`config.mk`:
```
export PLATFORM = asap7
export DESIGN_NAME = axi_master_arbiter
export DESIGN_NICKNAME = d
export VERILOG_FILES = /design/src/rtl/axi_master_arbiter.sv
export SDC_FILE = /design/constraint.sdc
export NUM_CORES = 1
export LEC_CHECK = 0
export ABC_AREA = 1
export ABC_CLOCK_PERIOD_IN_PS = 640
export BUFFER_PORTS_ARGS = -buffer_cell BUFx3_ASAP7_75t_R
export CORE_MARGIN = 0.5
export CORE_UTILIZATION = 40
export CORNER = TC
export DETAILED_ROUTE_END_ITERATION = 12
export GPL_TIMING_DRIVEN = 0
export PLACE_DENSITY = 0.74
export SYNTH_ARGS = -nofsm -noshare
export SYNTH_HDL_FRONTEND = slang
export SYNTH_SLANG_ARGS = --single-unit
```
`constraint.sdc`:
```
# times in ps, capacitances in fF
create_clock -name clk -period 640 [get_ports clk]
set_clock_uncertainty 15 [all_clocks]
set_input_delay 64 -clock clk [delete_from_list [all_inputs] [get_ports clk]]
set_output_delay 64 -clock clk [all_outputs]
set_load 0.5 [all_outputs]
```
`src/rtl/axi_master_arbiter.sv`:
```
// rtl/axi_master_arbiter.sv - two-requester round-robin sequencer in front of AXI_memory_master
// One single-beat transaction at a time; completion is observed on the monitored AXI channels.
module axi_master_arbiter #(
  parameter int ADDR_WIDTH     = 32,
  parameter int DATA_WIDTH     = 32,
  parameter int ID_WIDTH       = 4,
  parameter int TIMEOUT_CYCLES = 256
) (
  input  logic                    clk,
  input  logic                    reset,
  input  logic                    req0,
  input  logic                    req1,
  input  logic                    we0,
  input  logic                    we1,
  input  logic [ADDR_WIDTH-1:0]   addr0,
  input  logic [ADDR_WIDTH-1:0]   addr1,
  input  logic [DATA_WIDTH-1:0]   wdata0,
  input  logic [DATA_WIDTH-1:0]   wdata1,
  output logic                    gnt0,
  output logic                    gnt1,
  output logic                    done0,
  output logic                    done1,
  output logic [DATA_WIDTH-1:0]   rdata_o,
  output logic [1:0]              resp_o,
  output logic                    err_o,
  output logic                    start_write,
  output logic                    start_read,
  output logic [ID_WIDTH-1:0]     write_id,
  output logic [ADDR_WIDTH-1:0]   write_addr,
  output logic [DATA_WIDTH-1:0]   write_data,
  output logic [ID_WIDTH-1:0]     read_id,
  output logic [ADDR_WIDTH-1:0]   read_addr,
  output logic [7:0]              write_len,
  output logic [7:0]              read_len,
  output logic [2:0]              write_size,
  output logic [2:0]              read_size,
  output logic [1:0]              write_burst,
  output logic [1:0]              read_burst,
  output logic [DATA_WIDTH/8-1:0] write_strb,
  input  logic                    awvalid,
  input  logic                    awready,
  input  logic                    arvalid,
  input  logic                    arready,
  input  logic                    bvalid,
  input  logic                    bready,
  input  logic [1:0]              bresp,
  input  logic                    rvalid,
  input  logic                    rready,
  input  logic                    rlast,
  input  logic [1:0]              rresp,
  input  logic [DATA_WIDTH-1:0]   rdata
);

  localparam int               CNT_W    = $clog2(TIMEOUT_CYCLES + 1);
  localparam logic [CNT_W-1:0] CNT_LAST = CNT_W'(TIMEOUT_CYCLES - 1);

  localparam logic [1:0] ST_IDLE  = 2'd0;
  localparam logic [1:0] ST_ISSUE = 2'd1;
  localparam logic [1:0] ST_WAIT  = 2'd2;
  localparam logic [1:0] ST_DONE  = 2'd3;

  logic [1:0]            state_q, state_d;
  logic                  last_q, last_d;
  logic                  sel_q, sel_d;
  logic                  we_q, we_d;
  logic [ADDR_WIDTH-1:0] addr_q, addr_d;
  logic [DATA_WIDTH-1:0] wdata_q, wdata_d;
  logic                  start_write_q, start_write_d;
  logic                  start_read_q, start_read_d;
  logic                  gnt0_q, gnt0_d;
  logic                  gnt1_q, gnt1_d;
  logic                  done0_q, done0_d;
  logic                  done1_q, done1_d;
  logic [DATA_WIDTH-1:0] rdata_q, rdata_d;
  logic [1:0]            resp_q, resp_d;
  logic                  err_q, err_d;
  logic [CNT_W-1:0]      cnt_q, cnt_d;

  logic       addr_hs;
  logic       cpl_wr;
  logic       cpl_rd;
  logic [1:0] cpl_resp;
  logic       winner;
  logic       win_we;

  always_comb begin
    state_d       = state_q;
    last_d        = last_q;
    sel_d         = sel_q;
    we_d          = we_q;
    addr_d        = addr_q;
    wdata_d       = wdata_q;
    start_write_d = start_write_q;
    start_read_d  = start_read_q;
    gnt0_d        = gnt0_q;
    gnt1_d        = gnt1_q;
    done0_d       = 1'b0;
    done1_d       = 1'b0;
    rdata_d       = rdata_q;
    resp_d        = resp_q;
    err_d         = err_q;
    cnt_d         = cnt_q;

    // Only the channel of the transaction in flight can complete it.
    addr_hs  = we_q ? (awvalid && awready) : (arvalid && arready);
    cpl_wr   = we_q && bvalid && bready;
    cpl_rd   = !we_q && rvalid && rready && rlast;
    cpl_resp = cpl_wr ? bresp : rresp;
    winner   = (req0 && req1) ? ~last_q : req1;
    win_we   = winner ? we1 : we0;

    case (state_q)
      ST_IDLE: begin
        if (req0 || req1) begin
          sel_d         = winner;
          last_d        = winner;
          we_d          = win_we;
          addr_d        = winner ? addr1 : addr0;
          wdata_d       = winner ? wdata1 : wdata0;
          start_write_d = win_we;
          start_read_d  = !win_we;
          gnt0_d        = !winner;
          gnt1_d        = winner;
          cnt_d         = '0;
          state_d       = ST_ISSUE;
        end
      end
      ST_ISSUE, ST_WAIT: begin
        if (cpl_wr || cpl_rd) begin
          resp_d        = cpl_resp;
          err_d         = |cpl_resp;
          if (cpl_rd) rdata_d = rdata;
          start_write_d = 1'b0;
          start_read_d  = 1'b0;
          done0_d       = !sel_q;
          done1_d       = sel_q;
          state_d       = ST_DONE;
        end else if (cnt_q == CNT_LAST) begin
          resp_d        = 2'b10;
          err_d         = 1'b1;
          start_write_d = 1'b0;
          start_read_d  = 1'b0;
          done0_d       = !sel_q;
          done1_d       = sel_q;
          state_d       = ST_DONE;
        end else begin
          cnt_d = cnt_q + 1'b1;
          if (state_q == ST_ISSUE && addr_hs) begin
            start_write_d = 1'b0;
            start_read_d  = 1'b0;
            state_d       = ST_WAIT;
          end
        end
      end
      ST_DONE: begin
        gnt0_d  = 1'b0;
        gnt1_d  = 1'b0;
        state_d = ST_IDLE;
      end
      default: state_d = ST_IDLE;
    endcase
  end

  // The last pointer resets to 1 so requester 0 wins the first tie.
  always_ff @(posedge clk) begin
    if (reset) begin
      state_q       <= ST_IDLE;
      last_q        <= 1'b1;
      sel_q         <= 1'b0;
      we_q          <= 1'b0;
      addr_q        <= '0;
      wdata_q       <= '0;
      start_write_q <= 1'b0;
      start_read_q  <= 1'b0;
      gnt0_q        <= 1'b0;
      gnt1_q        <= 1'b0;
      done0_q       <= 1'b0;
      done1_q       <= 1'b0;
      rdata_q       <= '0;
      resp_q        <= 2'b00;
      err_q         <= 1'b0;
      cnt_q         <= '0;
    end else begin
      state_q       <= state_d;
      last_q        <= last_d;
      sel_q         <= sel_d;
      we_q          <= we_d;
      addr_q        <= addr_d;
      wdata_q       <= wdata_d;
      start_write_q <= start_write_d;
      start_read_q  <= start_read_d;
      gnt0_q        <= gnt0_d;
      gnt1_q        <= gnt1_d;
      done0_q       <= done0_d;
      done1_q       <= done1_d;
      rdata_q       <= rdata_d;
      resp_q        <= resp_d;
      err_q         <= err_d;
      cnt_q         <= cnt_d;
    end
  end

  assign gnt0        = gnt0_q;
  assign gnt1        = gnt1_q;
  assign done0       = done0_q;
  assign done1       = done1_q;
  assign rdata_o     = rdata_q;
  assign resp_o      = resp_q;
  assign err_o       = err_q;
  assign start_write = start_write_q;
  assign start_read  = start_read_q;
  assign write_id    = ID_WIDTH'(sel_q);
  assign read_id     = ID_WIDTH'(sel_q);
  assign write_addr  = addr_q;
  assign read_addr   = addr_q;
  assign write_data  = wdata_q;
  assign write_len   = 8'd0;
  assign read_len    = 8'd0;
  assign write_size  = 3'b010;
  assign read_size   = 3'b010;
  assign write_burst = 2'b01;
  assign read_burst  = 2'b01;
  assign write_strb  = '1;

endmodule

```
### Word level (Yosys, flattened, before mapping)

Cells that the tools add are included.
W data, S select, Z words.

* register bits: 119
* input bits: 179
* output and inout bits: 175
* logic and storage cells: 90

* add/subtract/negate cells: 1
* eq/ne operators: 8
* multiplexer cells: 34
* bitwise operators: 2
* reductions and logical operators: 29

Operators with widths (count)
* $mux W32: 2
* $mux W9: 3
* $pmux W9 S2: 1
* $mux W1: 16
* $mux W2: 7
* $add A9 B1 Y9 const B: 1
* $eq A9 B8 Y1 const B: 1
* $logic_and A1 B1 Y1: 9
* $pmux W1 S2: 4
* $reduce_and A2 Y1: 4
* $ne A2 B2 Y1 const B: 3
* $pmux W2 S3: 1
* $reduce_and A3 Y1: 2
* $reduce_bool A2 Y1: 3
* $reduce_or A2 Y1: 3
* $eq A2 B2 Y1 const B: 2
* $logic_not A1 Y1: 4
* $ne A4 B4 Y1 const B: 1
* $reduce_and A4 Y1: 1
* $eq A2 B1 Y1 const B: 1
* $logic_not A2 Y1: 1
* $logic_or A1 B1 Y1: 2
* $not A1 Y1: 2

### Logic depth before layout (Yosys ltp)

Gate-level depths: netlist of run 1.

* depth in word-level cells: 7
* gate-level depth with buffers: 9
* mapped depth without buffers: 8

### Worst setup path before layout of run 1

Ideal clock, no wire load.

* path type: flip-flop to flip-flop
* start: register we_q
* end: register cnt_q[1]
* library setup time: 21.5 ps
* arrival: 242.1 ps
* required time: 603.5 ps
* setup slack: 361.4 ps
* stages on the path, launching flop included: 8
* buffers on the path: 0
* clock period less this slack: 278.6 ps
* path through: DFFHQNx1 NAND2x2 NOR2x2 NOR2x2 OAI21x1 AOI21x1 NAND2x1 AOI21x1

* longest elaborated chain between the ends: 7
* elaborated cells on any way between the ends: 9
* classes of those cells: eq/ne (1); reduce/logical (8)

Ends and longest elaborated chain
* from (decl): RTL line 65 `logic we_q, we_d;`
* from (signal assigned): RTL line 187 `we_q <= we_d;`
* $logic_not A1 Y1: RTL line 107 `cpl_rd = !we_q && rvalid && rready && rlast;`
* $logic_and A1 B1 Y1 (3 in a row): RTL line 107
* $logic_or A1 B1 Y1 (*): RTL line 129 `if (cpl_wr || cpl_rd) begin`
* $ne A2 B2 Y1 (no line) (*)
* $reduce_and A4 Y1 (no line) (*)
* to (signal assigned): RTL line 199 `cnt_q <= cnt_d;`
* to (decl): RTL line 77 `logic [CNT_W-1:0] cnt_q, cnt_d;`

Mark *: on every way between the ends. The rest lies on a longest branch, timed or not.
A chain may end at the register's enable or synchronous reset.

### Worst setup path after layout of run 1

Same ends and word-level chain as after synthesis.

==> run summary, run 1 <==
PortBufs -> 316
HPWL after detailed placement -> 1.80 mm
number of max-cap violations -> 0
GR Layer Usage M2 -> 0.242
Pwr Total -> 0.00103 W
Max VDD drop -> 2260 µV
Compound-Gate Fraction of Synth Area -> 0.272
worst path arrival time -> 354 ps
site row count -> 55
async set-reset flop share out of synthesis -> 0
outcome -> finished clean
Tmin final -> 303 ps
cells after synthesis -> 742
Int Pwr -> 0.000708 W
simple-gate portion of the synthesized area -> 0.173
Global Route M4 Usage -> 0.0480
Least-Margin Pin Slew -> 86.0 ps
Pre-antenna DRT Iters -> 4
GRT Util Overall -> 0.110
Num CTS Buffers -> 17
syn avg cell area -> 0.121 µm²
CTS Buffer Depth -> 2
initial core utilization -> 0.405
Root Buffer -> BUFx4
Max Clock Freq -> 3300 MHz
Yosys reg bits -> 119
busiest grt layer -> M2
Switch Pwr -> 0.000317 W
Sink Count -> 119
vias in the first global route -> 7527
number of hold violations in the final report -> 0
library cells used by synthesis -> 31
Worst-path clk slew -> 15 ps
Pins Over Slew Limit -> 0
M4 WL -> 255 µm
pin count of the biggest net entering global routing -> 17
critical path start-end classification -> reg2reg
crit start category -> flip-flop
Starting DRT DRC Count -> 137
Nets -> 1359
Combinational Power Share -> 0.412
adder-cell share of the synthesized area -> 0
ys flop type -> DFFHQNx1
register area share after synthesis -> 0.387
M3 WL post-DR -> 1.01 mm
RSZ-0062 raised after global routing -> false
Final period util -> 0.473
H-tree depth -> 4
Pleak -> 136 nW
clock power share -> 0.273
Filler cells -> 1152
CP Max Fanout -> 8
setup_tns -> 0 ps
most frequent cells in the layout -> 319 x BUFx3, 180 x BUFx2, 120 x INVx1
ratio of cells with drive above 1 in the final layout -> 0.583
ANT cells -> 0
DRT M2 WL -> 879 µm
DRC -> 0
R2R Setup Slk -> 337 ps
Synth Warn # -> 1
Cell Pwr Density -> 7710 nW/µm²
CTS tree -> built
synth top area cells -> DFFHQNx1 39%, AO22x1 9.1%, BUFx2 9.0%
Routed WL -> 2.32 mm
routability cong. -> 0.576
clock latency on the worst-skew pair -> 82 ps
core area -> 221 µm²
Netlist Area Pre-Place -> 89.6 µm²
total grt overflow -> 0
postcts setup bufs -> 0
Die Y-Extent -> 16.0 µm
first-pass GRT wire length -> 3.63 mm
drt wl/cell -> 1.78 µm
Slew HR -> 0.731
xor/xnor share of the synthesized area -> 0.00716
switching part of the total -> 0.309
DR vias -> 7862
most common cell after layout, fill and taps aside -> BUFx3
Die ar. -> 255 µm²
Yosys top cell by area -> DFFHQNx1
I/O pin total -> 354
CP Capture Type -> flip-flop
setup violators final -> 0
Worst EP required -> 691 ps
GR Util M3 -> 0.198
Synth top area share -> 0.387
post-route ant nets -> 0
worst hold path type -> in2reg
sequential fraction of design power -> 0.315
Die X -> 16.0 µm
Syn-to-layout area delta -> 48.4%
Vias/cell -> 6.03
largest family of logic cells by synthesized area -> compound AO/OA/AOI/OAI gates
layer usage:
metal | vias up | share of wire
M1 | 3179 | -
M2 | 3901 | 0.38
M3 | 556 | 0.43
M4 | 226 | 0.11
M5 | 0 | 0.077
M6 | 0 | 0
M7 | - | 0
cell families after synthesis:
kind of cell,Yosys count
AO/OA/AOI/OAI,211
XOR/XNOR,4
other,2
AND/OR/NAND/NOR,165
buffers and inverters,241
flip-flops,119
state kept, by name, summed over array words and instances (netlist names), 2 cells and up:
| name | count |
|---|---|
| read_addr | 32 |
| state_q | 2 |
| cnt_q | 9 |
| rdata_o | 32 |
| write_data | 32 |
| resp_o | 2 |
critical path: stages (launching register included):
cell and delay (ps):
DFFHQNx1 78, NAND2x2 27, NOR2x2 21, NOR2x2 20, OAI21x1 34, AOI21x1 53, NAND2x1 21, AOI21x1 14
timing repair:
item | in CTS | in global routing
hold buffers | 58 | 11
endpoints found under the hold margin | 60 | 11
resized for setup | 0 | 0
cell type report:
type / count / area (µm²) / share of cell area
plain buffers: 116 / 8.62 / 0.0648
clock buffers: 23 / 5.12 / 0.0385
clock inverters: 9 / 0.875 / 0.00658
inverters: 125 / 5.64 / 0.0424
multi-input cells: 380 / 40.5 / 0.305
flip-flops and latches: 119 / 34.7 / 0.261
well taps: 110 / 3.21 / 0.0241
tie cells: 36 / 1.57 / 0.0118
repair buffers: 385 / 32.7 / 0.246
power groups by stage:
stage	Combinational, W	Sequential [W]	Clock, W
2_1_floorplan	0.000271	0.000329	0
3_3_place_gp	0.000413	0.000330	0
3_5_place_dp	0.000414	0.000331	0
4_1_cts	0.000422	0.000323	0.000283
5_1_grt	0.000444	0.000325	0.000289
6_report	0.000422	0.000323	0.000280
Yosys cell counts, types with 2 or more instances:
cell and instances:
AND3x1 35, BUFx2 111, AO22x1 62, NAND2x2 5, AO21x1 4, DFFHQNx1 119, NOR2x2 6, NOR2x1 20
OA211x2 32, INVx4 3, INVx1 120, NAND2x1 55, OAI21x1 18, XOR2x2 4, OA21x2 71, AOI21x1 23
AND2x2 37, OR3x1 2, BUFx3 3
final timing paths:
check / start / to / cells past startpoint
setup / recovery: we_q / cnt_q[1] / 7
hold / removal: reset / start_read / 3
setup reg to reg: we_q / cnt_q[1] / 7
hold reg to reg: sel_q / done1 / 1
metrics by stage:
stage | hold WS [ps] | setup slack [ps] | instance area [µm²] | std cells | utilization
2_1_floorplan | 43.5 | 361 | 91.1 | 776 | -
3_3_place_gp | 48.6 | 336 | 122 | 1202 | 0.551
3_5_place_dp | 48.0 | 334 | 122 | 1202 | 0.551
4_1_cts | 0.0162 | 334 | 132 | 1292 | 0.597
5_1_grt | 0.0160 | 322 | 133 | 1303 | 0.601
6_report | 4.08 | 337 | 133 | 1303 | 0.601
Power figures use the tool's default switching activity.
==> run 2: changes to the inputs <==
ABC_CLOCK_PERIOD_IN_PS = 310   (was 640)
clock period = 310 ps   (was 640 ps; I/O delays follow)
==> run 2 against run 1 <==
Against the previous run: clock power rose by 110%; critical path type unchanged; wire length is 25% higher; via count increased by 23%; die area unchanged; highest routed layer unchanged; non-clock buffer count is 314 higher; final area is 17% higher; register-to-register slack got worse by 320 ps.
==> run summary, run 2 (same netlist as run 1, synthesis figures left out) <==
outcome -> finished clean (unchanged)
drt wl/cell -> 1.79 µm (was 1.78 µm)
H-tree depth -> 4 (unchanged)
sequential cell area -> 34.7 µm² (unchanged)
Layout Cells excl Fill -> 1617 (was 1303)
Root Buffer -> BUFx4 (unchanged)
Pins Over Slew Limit -> 0 (unchanged)
Final period util -> 0.958 (was 0.473)
Max VDD drop -> 4800 µV (was 2260 µV)
critical path start-end classification -> reg2reg (unchanged)
CTS Buffer Depth -> 2 (unchanged)
Tmin final -> 297 ps (was 303 ps)
ratio of cells with drive above 1 in the final layout -> 0.670 (was 0.583)
core area -> 221 µm² (unchanged)
R2R Path End -> read_addr[15] (was cnt_q[1])
setup violators final -> 0 (unchanged)
Worst EP required -> 365 ps (was 691 ps)
area of the multi-input gates -> 40.5 µm² (unchanged)
CTS tree -> built (unchanged)
Worst-path clk slew -> 15 ps (about the same)
Filler cells -> 969 (was 1152)
Nets -> 1673 (was 1359)
Placed Cells -> 1202 (unchanged)
DRC -> 0 (unchanged)
Vias/cell -> 5.98 (was 6.03)
most frequent cells in the layout -> 491 x BUFx2, 321 x BUFx3, 120 x INVx1 (was 319 x BUFx3, 180 x BUFx2, 120 x INVx1)
ANT cells -> 0 (unchanged)
R2R Setup Slk -> 13 ps (was 337 ps)
Pleak -> 161 nW (was 136 nW)
Die X -> 16.0 µm (unchanged)
clock latency on the worst-skew pair -> 82 ps (about the same)
worst hold path type -> in2reg (unchanged)
Slew HR -> 0.766 (was 0.731)
Hold Path Depth -> 6 (was 3)
CP Max Fanout -> 10 (was 8)
pin count of the biggest net entering global routing -> 17 (unchanged)
worst path arrival time -> 352 ps (was 354 ps)
Die Y-Extent -> 16.0 µm (unchanged)
min-delay src -> wdata0[31] (was reset)
hold-critical path endpoint -> write_data[31] (was start_read)
crit start category -> flip-flop (unchanged)
DR vias -> 9672 (was 7862)
Sink Count -> 119 (unchanged)
first-pass GRT wire length -> 4.06 mm (was 3.63 mm)
most common cell after layout, fill and taps aside -> BUFx2 (was BUFx3)
total grt overflow -> 0 (unchanged)
GRT Util Overall -> 0.122 (was 0.110)
worst reg2reg startpoint -> state_q[0] (was we_q)
vias in the first global route -> 8707 (was 7527)
Routed WL -> 2.90 mm (was 2.32 mm)
routability cong. -> 0.576 (unchanged)
Worst R2R Path Depth -> 7 (unchanged)
dpl ws -> 3.92 ps (was 334 ps)
site row count -> 55 (unchanged)
Min Hold Slack -> 3.59 ps (was 4.08 ps)
CP Capture Type -> flip-flop (unchanged)
PortBufs -> 316 (unchanged)
Pre-antenna DRT Iters -> 4 (unchanged)
Cell Pwr Density -> 14500 nW/µm² (was 7710 nW/µm²)
RSZ-0062 raised after global routing -> false (unchanged)
Die ar. -> 255 µm² (unchanged)
HPWL after detailed placement -> 1.80 mm (unchanged)
Max Clock Freq -> 3370 MHz (was 3300 MHz)
setup_tns -> 0 ps (unchanged)
Num CTS Buffers -> 17 (unchanged)
post-route setup slack -> 13.0 ps (was 337 ps)
initial core utilization -> 0.405 (unchanged)
I/O pin total -> 354 (unchanged)
post-route ant nets -> 0 (unchanged)
number of hold violations in the final report -> 0 (unchanged)
Starting DRT DRC Count -> 92 (was 137)
Pwr Total -> 0.00226 W (was 0.00103 W)
Syn-to-layout area delta -> 74.1% (was 48.4%)
number of max-cap violations -> 0 (unchanged)
Least-Margin Pin Slew -> 74.8 ps (was 86.0 ps)
## run 2: area by class of cell
class	count	share of cell area
Timing Repair Buffer	699	0.357
Clock inverter	9	0.00561
Tap cell	110	0.0206
Inverter	125	0.0362
Clock buffer	23	0.0328
Multi-Input combinational cell	380	0.260
Sequential cell	119	0.223
Buffer	116	0.0555
Tie cell	36	0.0101
## run 2: what timing repair did
action / in CTS / in global routing
gates resized for setup: 0 / 2
hold buffers: 250 / 131
setup buffers: 0 / 2
endpoints found under the hold margin: 112 / 65
endpoints found under the setup margin: 0 / 47
## run 2: worst max path at each step
| stage | from | slack (ps) | end |
|---|---|---|---|
| final | state_q[0] | 13 | read_addr[15] |
| after global placement | we_q | 6 | cnt_q[1] |
| after floorplan | we_q | 31 | cnt_q[1] |
| after global routing | state_q[0] | 0.6 | read_addr[23] |
| after CTS | we_q | 4 | cnt_q[1] |
| after detailed placement | we_q | 4 | cnt_q[1] |
## run 2: power breakdown
part	switching, W	internal [W]
Sequential	0.0000436	0.000625
Clock	0.000221	0.000363
Combinational	0.000445	0.000562
Total	0.000709	0.00155
## run 2: critical path, cell delays in order (launching register included)
cell      delay, ps
DFFHQNx1         66
NAND2x2          30
NOR2x1           24
INVx1            21
BUFx2            36
BUFx2            37
AO22x1           30
OA21x2           23
## run 2: through the flow
step	utilization	area [µm²]
2_1_floorplan	-	91.1
3_3_place_gp	0.551	122
3_5_place_dp	0.551	122
4_1_cts	0.660	146
5_1_grt	0.705	156
6_report	0.705	156
## run 2: metal layers
metal | routed length (µm) | GRT usage
M5 | 156 | 0.0549
M3 | 1460 | 0.244
M6 | 0 | 0
M2 | 976 | 0.257
M7 | 0 | 0
M4 | 309 | 0.0445
==> run 3: changes to the inputs <==
GPL_ROUTABILITY_DRIVEN = 0   (was default)
RECOVER_POWER = 50   (was default)
==> run 3 against run 2 <==
Against the previous run: fmax fell by 0.61%; hold slack improved by 0.19 ps; clock power is essentially flat; combinational power hardly changed; register-to-register slack got worse by 2 ps; setup slack got worse by 1.8 ps; sequential share of layout area rose by 0.20 points; non-clock buffer count unchanged; critical path depth stayed put; final cell count is the same; wire length is essentially flat; highest routed layer unchanged.
==> run summary, run 3 (same netlist as run 1, synthesis figures left out) <==
initial core utilization -> 0.405 (unchanged)
PortBufs -> 316 (unchanged)
Min Hold Slack -> 3.78 ps (was 3.59 ps)
worst path arrival time -> 354 ps (was 352 ps)
Max Clock Freq -> 3350 MHz (was 3370 MHz)
uppermost routed layer -> M5 (unchanged)
DR vias -> 9713 (was 9672)
Die X -> 16.0 µm (unchanged)
number of hold violations in the final report -> 0 (unchanged)
ANT cells -> 0 (unchanged)
Hold Path Depth -> 6 (unchanged)
Vias/cell -> 6.01 (was 5.98)
Worst EP required -> 365 ps (about the same)
hold-critical path endpoint -> write_data[31] (unchanged)
critical path start-end classification -> reg2reg (unchanged)
DRC -> 0 (unchanged)
post-route ant nets -> 0 (unchanged)
Cell Pwr Density -> 14400 nW/µm² (was 14500 nW/µm²)
GRT Util Overall -> 0.122 (unchanged)
RSZ-0062 raised after global routing -> false (unchanged)
Worst-path clk slew -> 15 ps (about the same)
DRT M2 WL -> 973 µm (was 976 µm)
total grt overflow -> 0 (unchanged)
min-delay src -> wdata0[31] (unchanged)
setup_tns -> 0 ps (unchanged)
R2R Path End -> read_addr[15] (unchanged)
Syn-to-layout area delta -> 72.6% (was 74.1%)
Die ar. -> 255 µm² (unchanged)
core area -> 221 µm² (unchanged)
HPWL after detailed placement -> 1.80 mm (unchanged)
Pins Over Slew Limit -> 0 (unchanged)
Root Buffer -> BUFx4 (unchanged)
Num CTS Buffers -> 17 (unchanged)
CTS tree -> built (unchanged)
Pleak -> 156 nW (was 161 nW)
most common cell after layout, fill and taps aside -> BUFx2 (unchanged)
M4 WL -> 314 µm (was 309 µm)
Least-Margin Pin Slew -> 74.5 ps (was 74.8 ps)
Critical Path Start -> state_q[0] (unchanged)
pin count of the biggest net entering global routing -> 17 (unchanged)
final core utilization -> 0.698 (was 0.705)
Routed WL -> 2.90 mm (about the same)
vias in the first global route -> 8707 (unchanged)
CTS Buffer Depth -> 2 (unchanged)
Die Y-Extent -> 16.0 µm (unchanged)
I/O pin total -> 354 (unchanged)
site row count -> 55 (unchanged)
worst reg2reg startpoint -> state_q[0] (unchanged)
worst hold path type -> in2reg (unchanged)
R2R Setup Slk -> 11 ps (was 13 ps)
Pre-antenna DRT Iters -> 4 (unchanged)
H-tree depth -> 4 (unchanged)
Final period util -> 0.964 (was 0.958)
drt wl/cell -> 1.80 µm (was 1.79 µm)
number of max-cap violations -> 0 (unchanged)
Starting DRT DRC Count -> 92 (unchanged)
Sink Count -> 119 (unchanged)
setup violators final -> 0 (unchanged)
Worst R2R Path Depth -> 7 (unchanged)
Filler cells -> 1043 (was 969)
Max VDD drop -> 4780 µV (was 4800 µV)
Slew HR -> 0.767 (was 0.766)
dpl ws -> 3.92 ps (unchanged)
CP Capture Type -> flip-flop (unchanged)
ratio of cells with drive above 1 in the final layout -> 0.670 (unchanged)
first-pass GRT wire length -> 4.06 mm (unchanged)
Tmin final -> 299 ps (was 297 ps)
Nets -> 1673 (unchanged)
Pwr Total -> 0.00223 W (was 0.00226 W)
most frequent cells in the layout -> 586 x BUFx2, 226 x BUFx3, 120 x INVx1 (was 491 x BUFx2, 321 x BUFx3, 120 x INVx1)
post-route setup slack -> 11.2 ps (was 13.0 ps)
M3 WL post-DR -> 1.47 mm (was 1.46 mm)
crit start category -> flip-flop (unchanged)
clock latency on the worst-skew pair -> 82 ps (about the same)
outcome -> finished clean (unchanged)
CP Max Fanout -> 10 (unchanged)
[run 3: cell count changes in the layout (fill, tap and decap cells not counted)]
cell,previous run,this run
BUFx2,491,586
BUFx3,321,226
[run 3: metal layers]
layer / global-route usage / up-vias
M5: 0.0549 / 0
M4: 0.0445 / 233
M3: 0.244 / 772
M6: 0 / 0
M1: - / 3807
M2: 0.257 / 4901
M7: 0 / -
[run 3: cell type report]
class / instances / area, µm² / share of cell area
plain buffers: 116 / 8.66 / 0.0560
clock buffers: 23 / 5.12 / 0.0331
clock inverters: 9 / 0.875 / 0.00566
inverters: 125 / 5.64 / 0.0365
multi-input cells: 380 / 40.5 / 0.262
flip-flops and latches: 119 / 34.7 / 0.225
well taps: 110 / 3.21 / 0.0208
tie cells: 36 / 1.57 / 0.0102
repair buffers: 699 / 54.3 / 0.351
[run 3: worst max-delay path, stage by stage (launching register included)]
cell and delay, ps:
DFFHQNx1 66, NAND2x2 30, NOR2x1 24, INVx1 22
BUFx2 36, BUFx2 37, AO22x1 31, OA21x2 23
[run 3: stage by stage]
stage,instances,area [µm²]
final,1617,155
after detailed placement,1202,122
after floorplan,776,91.1
after CTS,1484,146
after global routing,1617,155
after global placement,1202,122
[run 3: power by group]
group          internal (W)  switching [W]  leakage, nW
Sequential         0.000625      0.0000435         26.5
Clock              0.000363       0.000220         8.83
Combinational      0.000536       0.000443          121
Total               0.00152       0.000706          156
[run 3: timing repair]
action / CTS / global route
hold buffers: 250 / 131
setup endpoints to repair: 0 / 47
gates resized for setup: 0 / 2
endpoints found under the hold margin: 112 / 65
setup buffers: 0 / 2
[run 3: worst max path at each step]
stage	end	slack (ps)
2_1_floorplan	cnt_q[1]	31
3_3_place_gp	cnt_q[1]	6
3_5_place_dp	cnt_q[1]	4
4_1_cts	cnt_q[1]	4
5_1_grt	read_addr[23]	0.6
6_report	read_addr[15]	11
